--- src/rtl/phase_timer.sv ---
// phase_timer
//   Timebase counter for the traffic light controller. A prescaler divides the
//   clock by PRESCALE into count steps; each step advances a 4-bit phase count
//   while enable_count is high. The count saturates at 15 and never wraps.
//
// Parameters
//   PRESCALE      clock cycles per count step (>= 1)
//   PS_WIDTH      prescaler width, 2**PS_WIDTH > PRESCALE-1
//
// Ports
//   clock         system clock, rising edge
//   reset         asynchronous reset, active low
//   reset_count   synchronous clear, active high, wins over enable_count
//   enable_count  advance enable, active high
//   count         current phase count
//   tick          registered one-cycle pulse in the cycle count changes
//   saturated     high while count == 15
module phase_timer #(
   parameter int unsigned PRESCALE = 50000000,
   parameter int unsigned PS_WIDTH = 26
) (
   input  logic       clock,
   input  logic       reset,
   input  logic       reset_count,
   input  logic       enable_count,
   output logic [3:0] count,
   output logic       tick,
   output logic       saturated
);

   localparam logic [PS_WIDTH-1:0] PsLast   = PS_WIDTH'(PRESCALE - 1);
   localparam logic [3:0]          CountMax = 4'd15;

   typedef enum logic [1:0] {
      StCleared   = 2'd0,
      StRunning   = 2'd1,
      StSaturated = 2'd2
   } state_e;

   state_e              state_q, state_d;
   logic [PS_WIDTH-1:0] ps_q, ps_d;
   logic [3:0]          count_q, count_d;
   logic                tick_q, tick_d;

   always_ff @(posedge clock or negedge reset) begin
      if (!reset) begin
         state_q <= StCleared;
         ps_q    <= '0;
         count_q <= '0;
         tick_q  <= 1'b0;
      end else begin
         state_q <= state_d;
         ps_q    <= ps_d;
         count_q <= count_d;
         tick_q  <= tick_d;
      end
   end

   always_comb begin
      state_d = state_q;
      ps_d    = ps_q;
      count_d = count_q;
      tick_d  = 1'b0;

      if (reset_count) begin
         state_d = StCleared;
         ps_d    = '0;
         count_d = '0;
      end else if (enable_count) begin
         if (ps_q == PsLast) begin
            ps_d = '0;
            // At 15 the step is swallowed: no count change, so no tick.
            if (count_q != CountMax) begin
               count_d = count_q + 4'd1;
               tick_d  = 1'b1;
               state_d = (count_q == CountMax - 4'd1) ? StSaturated : StRunning;
            end
         end else begin
            ps_d = ps_q + 1'b1;
         end
      end
      // enable_count low: prescaler phase is kept so a resumed step is not restarted.
   end

   assign count     = count_q;
   assign tick      = tick_q;
   assign saturated = (state_q == StSaturated);

endmodule

--- config.mk ---
export PLATFORM = asap7
export DESIGN_NAME = phase_timer
export DESIGN_NICKNAME = d
export VERILOG_FILES = /design/src/rtl/phase_timer.sv
export SDC_FILE = /design/constraint.sdc
export NUM_CORES = 1
export LEC_CHECK = 0
export BUFFER_PORTS_ARGS = -buffer_cell BUFx4_ASAP7_75t_R
export CORE_ASPECT_RATIO = 0.8
export CORE_MARGIN = 1
export CORE_UTILIZATION = 65
export CORNER = WC
export DETAILED_ROUTE_END_ITERATION = 12
export PLACE_DENSITY = 0.95
export SLEW_MARGIN = 20
export SYNTH_ARGS = -nofsm -noshare
export SYNTH_HDL_FRONTEND = slang
export SYNTH_SLANG_ARGS = --single-unit
export TNS_END_PERCENT = 20
--- constraint.sdc ---
# times in ps, capacitances in fF
create_clock -name clock -period 1330 [get_ports clock]
set_clock_uncertainty 10 [all_clocks]
set_input_delay 399 -clock clock [delete_from_list [all_inputs] [get_ports clock]]
set_output_delay 399 -clock clock [all_outputs]
set_load 2 [all_outputs]
==> summary.txt, run 1 <==
Yosys
  • Main combinational cell family by area after synthesis: simple AND/OR/NAND/NOR gates
  • Adder-Cell Fraction of Synth Area: 0%
  • XOR/XNOR Fraction of Synth Area: 8.44%
  • Distinct cells, synth: 30
  • Yosys warns: 1
  • Yosys top cell area share: a little over two fifths
  • Synth Register Bits: 33
  • Register area share after synthesis: 43.9%
  • Largest cells by area after synthesis: DFFASRHQNx1 44%, XOR2x2 7.9%, OR3x1 6.4%
  • Mapped Cells: 193
  • Synthesized area: 28.5 um2
  • Ys async rst share: 100%
  • Synth area leader: DFFASRHQNx1
  • Most frequent cells after synthesis: 33 x DFFASRHQNx1, 21 x OR3x1, 20 x AND2x2
  • Top FF cell, synth: DFFASRHQNx1
  • Most frequent cell after synthesis: DFFASRHQNx1
  • Compound-Gate Fraction of Synth Area: 9.00%
  • Simple-Gate Fraction of Synth Area: 33.5%
  • Mean Syn Cell Area: 0.148 um2

Floorplan
  • IO Pins: 10
  • Die Height: 7.92 um
  • Die ar.: 74.5 um2
  • FP Rows: 21
  • Core area: between 40 and 50 um2
  • Die X: 9.40 um
  • Initial Util: around two thirds

Final layout
  • Final std cells w/o fill: around 280
  • Share of cells above drive strength 1: between 30% and 40%
  • Layout area overhead: 13.1%
  • Nets: 237
  • Post-route core utilization: between 70 and 80%
  • ANT cells: 0
  • FILL cells: 187
  • Final Cell Area: ~32 um2

CTS
  • # resized after CTS: 0
  • CTS Hold Bufs: 0
  • # Post-CTS Setup Buffers: 0
  • Clock Tree Buf Depth: 2
  • Worst-Skew Late Latency: slightly below 80 ps
  • # H-tree levels: 2
  • Clk slew on worst S/H paths: around 50 ps
  • TritonCTS clock tree: done
  • Clock Sink Count: 33
  • Root Buffer: BUFx2
  • TritonCTS Buffers: 5

Critical path
  • Startpoint types: flip-flop
  • CP max stage cell: DFFASRHQNx1
  • CP Capture Type: primary output
  • Reg2Reg Depth: 5
  • Crit-path max FO: 7
  • CP cell instances: INVx1, BUFx4
  • Critical path class: reg -> out
  • Total stage count of the critical path: 2
  • Crit-path leading delay family: flip-flops
  • Crit path buf inv count: 2
  • Crit path DAT: 307 ps
  • Critical path's largest stage delay: 139 ps
  • Worst Path Required: between 900 and 1000 ps

GRT
  • Gr ovfl total: 0
  • Largest net degree at the start of global routing: 34
  • First-pass GRT wire length: around 790 um
  • Vias in the first global route: roughly 1700
  • GRT Util Overall: 8.63%

Routing
  • Starting DRT DRC Count: between 40 and 50
  • Vias per cell: 7.39
  • M3 routed WL: between 200 and 250 um
  • Top sig layer: M5
  • First-pass DRT Iterations: 4
  • Detailed-route DRC error count: 0
  • Via Count: a little over 2000
  • WL/cell: about 1.8 um
  • DRT Wirelength: slightly below 500 um
  • M4 WL: around 77 um
  • ANT nets after route: 0
  • Wire length on M2: between 150 and 200 um

Pwr
  • P per Cell Area: 979 nW/um2
  • Peak supply drop: ~0.44 mV
  • LEAKAGE: roughly 340 nW
  • Total power: 31.6 uW
  • Sw Pwr: 9.54 uW
  • Clk pwr share: around 50%
  • Gate power share: ~8.5%
  • Switching share of total power: between 30% and 40%
  • Int Pwr: between 20 and 25 uW
  • Power share of the sequential group: between 40 and 50%

Place
  • DP HPWL: between 300 and 400 um
  • IO Port Bufs: 9
  • Routability cong.: ~0.55
  • Pre-CTS setup slack: ~570 ps
  • Placed cell area: between 30 and 40 um2
  • Placed insts: 266

Timing
  • Tmin final: a little over 700 ps
  • Final Cycle Share: about 54%
  • Tightest Pin Transition: approximately 130 ps
  • FMAX: approximately 1.4 GHz
  • Number of setup violations in the final report: 0
  • Worst slew margin: roughly 61%
  • Final Max Slew Viols: 0
  • Setup_tns: 0 ps
  • Fin. Hold Viols: 0
  • Final WS setup: a little over 600 ps
  • Final hold slack: roughly 69 ps
  • RSZ-0062 raised after global routing: no

Job
  • Max-cap violations: 0

Status
  • Status: complete, no violations

Hold path
  • WHS Path Cells: 1
  • HP Class: reg -> reg
[worst register-to-register path: stages, from the launching register on]
cell and delay (ps):
DFFASRHQNx1 118, OR5x1 116, OR3x1 101, OR4x2 84
XOR2x2 52, AND2x2 28
[layer usage]
metal / vias up / track usage [%]
M7: - / 0
M6: 0 / 0
M5: 0 / 2.73
M4: 14 / 3.04
M3: 202 / 16.0
M2: 1102 / 20.7
M1: 723 / -
[cells by family (layout without fill, tap and decap cells)]
group / Yosys count / in the layout
AO/OA/AOI/OAI: 22 / 22
XOR/XNOR: 15 / 15
buffers and inverters: 22 / 31
flip-flops: 33 / 33
other: 1 / 33
AND/OR/NAND/NOR: 100 / 100
[cell usage in the layout (no fill, tap or decap)]
| cell | Yosys | routed |
|---|---|---|
| OA211x2 | 4 | 4 |
| AO32x1 | 1 | 1 |
| OAI21x1 | 8 | 8 |
| OR2x2 | 9 | 9 |
| OR5x1 | 4 | 4 |
| AND2x4 | 1 | 1 |
| AND3x1 | 8 | 8 |
| INVx2 | 1 | 1 |
| DFFASRHQNx1 | 33 | 33 |
| AO21x1 | 5 | 5 |
| XNOR2x2 | 1 | 1 |
| NAND3x1 | 2 | 2 |
| AOI21x1 | 1 | 1 |
| NOR2x1 | 5 | 5 |
| NAND2x1 | 7 | 7 |
| AND4x1 | 1 | 1 |
| INVx1 | 11 | 11 |
| BUFx4f | 0 | 2 |
| OR3x1 | 21 | 21 |
| XOR2x2 | 14 | 14 |
| OR4x1 | 11 | 11 |
| AOI211x1 | 2 | 2 |
| BUFx4 | 0 | 9 |
| BUFx2 | 7 | 6 |
| OAI22x1 | 1 | 1 |
| TIEHIx1 | 1 | 33 |
| BUFx10 | 0 | 2 |
| AND2x2 | 20 | 20 |
| AND5x1 | 2 | 2 |
| AND3x2 | 1 | 1 |
| OR4x2 | 8 | 8 |
[path summary, 6_finish.rpt]
path	end	slack [ps]	start
worst max-delay path	count[0]	614	count[0]$_DFFE_PN0P_
worst min-delay path	state_q[0]$_DFFE_PN0P_	69	state_q[0]$_DFFE_PN0P_
worst max register to register	ps_q[15]$_DFFE_PN0P_	791	ps_q[3]$_DFFE_PN0P_
worst min register to register	state_q[0]$_DFFE_PN0P_	69	state_q[0]$_DFFE_PN0P_
max in group asynchronous	ps_q[10]$_DFFE_PN0P_	946	reset
min in group asynchronous	count[1]$_DFFE_PN0P_	320	reset
[registers in the layout (all words and copies together) (netlist names)]
| name | count |
|---|---|
| ps_q | 26 |
| tick | 1 |
| state_q | 2 |
| count | 4 |
[layout make-up]
cell class / count / area, um2 / area share, %
clock buffer: 8 / 0.846 / 2.62
inverter: 12 / 0.539 / 1.67
multi-input combinational: 137 / 14.5 / 45.0
sequential: 33 / 12.5 / 38.8
tap: 42 / 1.22 / 3.80
tie: 33 / 1.44 / 4.48
timing repair buffer: 11 / 1.15 / 3.57
[power by group through the flow]
stage	sequential (mW)	combinational (mW)	clock [mW]
after floorplan	0.0132	0.00170	0
after global placement	0.0132	0.00250	0
after detailed placement	0.0132	0.00251	0
after CTS	0.0128	0.00252	0.0162
after global routing	0.0128	0.00285	0.0170
final	0.0128	0.00269	0.0161
Note: power is estimated with default switching activity, not from simulation.
==> run 2: changes to the inputs <==
--- a/config.mk
+++ b/config.mk
@@ -5,13 +5,14 @@
 export SDC_FILE = /design/constraint.sdc
 export NUM_CORES = 1
 export LEC_CHECK = 0
+export ABC_AREA = 1
 export BUFFER_PORTS_ARGS = -buffer_cell BUFx4_ASAP7_75t_R
 export CORE_ASPECT_RATIO = 0.8
 export CORE_MARGIN = 1
-export CORE_UTILIZATION = 65
+export CORE_UTILIZATION = 56
 export CORNER = WC
 export DETAILED_ROUTE_END_ITERATION = 12
-export PLACE_DENSITY = 0.95
+export PLACE_DENSITY = 0.88
 export SLEW_MARGIN = 20
 export SYNTH_ARGS = -nofsm -noshare
 export SYNTH_HDL_FRONTEND = slang
==> constraint.sdc (replaced) <==
# times in ps, capacitances in fF
create_clock -name clock -period 610 [get_ports clock]
set_clock_uncertainty 10 [all_clocks]
set_input_delay 183 -clock clock [delete_from_list [all_inputs] [get_ports clock]]
set_output_delay 183 -clock clock [all_outputs]
set_load 2 [all_outputs]
==> run 2 against run 1 <==
Die area up 40%. Register-to-register slack got worse by 660 ps. Non-clock buffer count shrank 1. Highest routed layer unchanged. Critical path depth did not move. Power increased by 130%. Sequential share of layout area is 8.4 points lower. Clock-buffer cell count decreased by 1. Routed wire length increased by 30%. Sequential cell count is the same. Area after synthesis up 32%.
==> summary.txt, run 2 <==
Timing
  • Final WS setup: 110 ps (was 614 ps)
  • Tmin final: about 500 ps
  • Tightest Pin Transition: 157 ps (was 126 ps)
  • Number of setup violations in the final report: 0 (unchanged)
  • Final Cycle Share: 82.0%
  • Worst slew margin: 50.8% (was 60.7%)
  • RSZ-0062 raised after global routing: no (unchanged)
  • Fin. Hold Viols: 0 (unchanged)
  • FMAX: 2.00 GHz
  • Final Max Slew Viols: 0 (unchanged)
  • Final hold slack: 90.8 ps (was 69.5 ps)
  • Setup_tns: 0 ps (unchanged)

Hold path
  • HP Class: reg -> reg (unchanged)
  • WHS Path Cells: 1 (unchanged)
  • Hold Path End: count[3]$_DFFE_PN0P_ (was state_q[0]$_DFFE_PN0P_)
  • HP Start: count[3]$_DFFE_PN0P_ (was state_q[0]$_DFFE_PN0P_)

Place
  • Placed cell area: 40.6 um2 (was 31.2 um2)
  • Routability cong.: 0.529 (was 0.551)
  • Placed insts: 369 (was 266)
  • DP HPWL: 515 um (was 351 um)
  • IO Port Bufs: 9 (unchanged)
  • Pre-CTS setup slack: 87.4 ps (was 569 ps)

Job
  • Max-cap violations: 0 (unchanged)

Yosys
  • Ys async rst share: 100% (unchanged)
  • Compound-Gate Fraction of Synth Area: 10.8% (was 9.00%)
  • Synth Register Bits: 33 (unchanged)
  • XOR/XNOR Fraction of Synth Area: 2.21% (was 8.44%)
  • Top FF cell, synth: DFFASRHQNx1 (unchanged)
  • Yosys warns: 1 (unchanged)
  • Adder-Cell Fraction of Synth Area: 0% (unchanged)
  • Largest cells by area after synthesis: DFFASRHQNx1 33%, NOR2x1 9.8%, NAND2x1 8.4% (was DFFASRHQNx1 44%, XOR2x2 7.9%, OR3x1 6.4%)
  • Yosys top cell area share: 33.3% (was 43.9%)
  • Distinct cells, synth: 35 (was 30)
  • Most frequent cell after synthesis: NOR2x1 (was DFFASRHQNx1)
  • Synthesized area: 37.6 um2 (was 28.5 um2)
  • Mean Syn Cell Area: 0.133 um2 (was 0.148 um2)
  • Synth area leader: DFFASRHQNx1 (unchanged)
  • Mapped Cells: 283 (was 193)
  • Main combinational cell family by area after synthesis: simple AND/OR/NAND/NOR gates (unchanged)
  • Simple-Gate Fraction of Synth Area: 45.9% (was 33.5%)
  • Register area share after synthesis: 33.3% (was 43.9%)
  • Most frequent cells after synthesis: 42 x NOR2x1, 36 x NAND2x1, 33 x DFFASRHQNx1, 33 x INVx1, 19 x AND3x1 (was 33 x DFFASRHQNx1, 21 x OR3x1, 20 x AND2x2)

Routing
  • DRT Wirelength: 639 um (was 491 um)
  • WL/cell: 1.70 um (was 1.78 um)
  • Starting DRT DRC Count: 63 (was 49)
  • Vias per cell: 6.49 (was 7.39)
  • Via Count: 2439 (was 2041)
  • ANT nets after route: 0 (unchanged)
  • Top sig layer: M5 (unchanged)
  • First-pass DRT Iterations: 3 (was 4)
  • Wire length on M2: 269 um (was 168 um)
  • Detailed-route DRC error count: 0 (unchanged)
  • M3 routed WL: 301 um (was 233 um)
  • M4 WL: 55 um (was 77 um)

CTS
  • Clock Sink Count: 33 (unchanged)
  • # resized after CTS: 0 (unchanged)
  • Clock Tree Buf Depth: 2 (unchanged)
  • TritonCTS Buffers: 5 (unchanged)
  • TritonCTS clock tree: done (unchanged)
  • # H-tree levels: 2 (unchanged)
  • Root Buffer: BUFx2 (unchanged)
  • Worst-Skew Late Latency: 76 ps (was 79 ps)
  • Clk slew on worst S/H paths: 46 ps (was 50 ps)
  • # Post-CTS Setup Buffers: 0 (unchanged)
  • CTS Hold Bufs: 0 (unchanged)

Status
  • Status: complete, no violations (unchanged)

Pwr
  • Sw Pwr: 25.5 uW (was 9.54 uW)
  • LEAKAGE: 396 nW (was 345 nW)
  • Switching share of total power: 35.5% (was 30.2%)
  • Clk pwr share: 39.0% (was 51.0%)
  • Power share of the sequential group: 44.9% (was 40.4%)
  • Peak supply drop: 0.520 mV (was 0.437 mV)
  • Int Pwr: 45.9 uW (was 21.7 uW)
  • Gate power share: 16.1% (was 8.5%)
  • P per Cell Area: 1740 nW/um2 (was 979 nW/um2)

Critical path
  • Crit path DAT: 307 ps (about the same)
  • FF-to-FF Start: ps_q[8]$_DFFE_PN0P_ (was ps_q[3]$_DFFE_PN0P_)
  • Reg2Reg Depth: 7 (was 5)
  • Critical path class: reg -> out (unchanged)
  • Reg-to-Reg End: ps_q[14]$_DFFE_PN0P_ (was ps_q[15]$_DFFE_PN0P_)
  • Worst Path Required: 417 ps (was 921 ps)
  • CP Capture Type: primary output (unchanged)
  • Crit-path max FO: 6 (was 7)
  • Startpoint types: flip-flop (unchanged)
  • Flop2flop setup slack: 126 ps (was 791 ps)

Floorplan
  • Die X: 11.2 um (was 9.40 um)
  • Die ar.: 104 um2 (was 74.5 um2)
  • Die Height: 9.33 um (was 7.92 um)
  • FP Rows: 26 (was 21)
  • Initial Util: 58.7% (was 68.5%)
  • Core area: 64.1 um2 (was 41.6 um2)
  • IO Pins: 10 (unchanged)

Final layout
  • Biggest register: ps_q (unchanged)
  • Nets: 328 (was 237)
  • Highest-count cells in the layout ignoring fill and taps: 42 x NOR2x1, 36 x NAND2x1, 33 x INVx1, 33 x DFFASRHQNx1, 33 x TIEHIx1 (was 33 x DFFASRHQNx1, 33 x TIEHIx1, 21 x OR3x1)
  • Layout area overhead: 9.50% (was 13.1%)
  • Share of cells above drive strength 1: 20.4% (was 33.3%)
  • ANT cells: 0 (unchanged)
  • Final Cell Area: 41.2 um2 (was 32.2 um2)
  • Max reg flops: 26 (unchanged)
  • Commonest non-fill, non-tap cell in the layout: NOR2x1
  • Final std cells w/o fill: 376 (was 276)

GRT
  • Vias in the first global route: 2263 (was 1672)
  • GRT Util Overall: 8.05% (was 8.63%)
  • First-pass GRT wire length: 1080 um (was 787 um)
  • Largest net degree at the start of global routing: 34 (unchanged)
  • Gr ovfl total: 0 (unchanged)
[run 2: cell count changes after synthesis, moves of 9 or more]
cell / change
NOR2x2: +12
AOI21x1: +10
OR4x1: -9
AND3x1: +11
NAND3x1: +9
XOR2x2: -12
NAND2x2: +9
OR3x1: -14
NAND2x1: +29
AND2x2: -11
INVx1: +22
NOR2x1: +37
[run 2: cell families (layout without fill, tap and decap cells)]
logic type / count (synthesis) / in the layout
compound gates: 35 / 35
xor+xnor: 5 / 5
buf+inv: 47 / 56
flops: 33 / 33
other cells: 1 / 33
simple gates: 162 / 162
[run 2: layout make-up]
cell class / instances / area (um2)
repair buffers: 10 / 0.991
tie cells: 33 / 1.44
fillers: 322 / 22.9
flip-flops and latches: 33 / 12.5
clock buffers: 7 / 0.612
inverters: 39 / 1.94
well taps: 52 / 1.52
multi-input cells: 202 / 22.2
[run 2: power by group through the flow]
stage,clock [mW],combinational (mW),sequential [mW]
6_report,0.0280,0.0116,0.0322
4_1_cts,0.0282,0.0115,0.0322
3_5_place_dp,0,0.0115,0.0332
3_3_place_gp,0,0.0113,0.0332
2_1_floorplan,0,0.00951,0.0331
5_1_grt,0.0296,0.0122,0.0323
[run 2: worst max-delay path: stages (launching register included)]
cell,delay (ps)
DFFASRHQNx1,134
INVx1,46
BUFx4,51
[run 2: worst max-delay path by stage]
| stage | start | endpoint | cells after the start | slack [ps] |
|---|---|---|---|---|
| final | count[0]$_DFFE_PN0P_ | count[0] | 2 | 110 |
| after global placement | enable_count | ps_q[11]$_DFFE_PN0P_ | 8 | 95 |
| after floorplan | reset_count | ps_q[14]$_DFFE_PN0P_ | 8 | 138 |
| after detailed placement | enable_count | ps_q[11]$_DFFE_PN0P_ | 8 | 87 |
| after CTS | count[0]$_DFFE_PN0P_ | count[0] | 2 | 110 |
| after global routing | count[0]$_DFFE_PN0P_ | count[0] | 2 | 95 |
[run 2: routing by layer]
metal | vias to the layer above | GRT usage, %
M2 | 1353 | 20.5
M1 | 936 | -
M4 | 15 | 1.79
M5 | 0 | 1.94
M3 | 135 | 15.1
M6 | 0 | 0
M7 | - | 0
[run 2: metrics by stage]
stage	util, %	total power, mW
2_1_floorplan	-	0.0426
3_3_place_gp	63.3	0.0444
3_5_place_dp	63.3	0.0447
4_1_cts	64.3	0.0719
5_1_grt	64.3	0.0741
6_report	64.3	0.0718
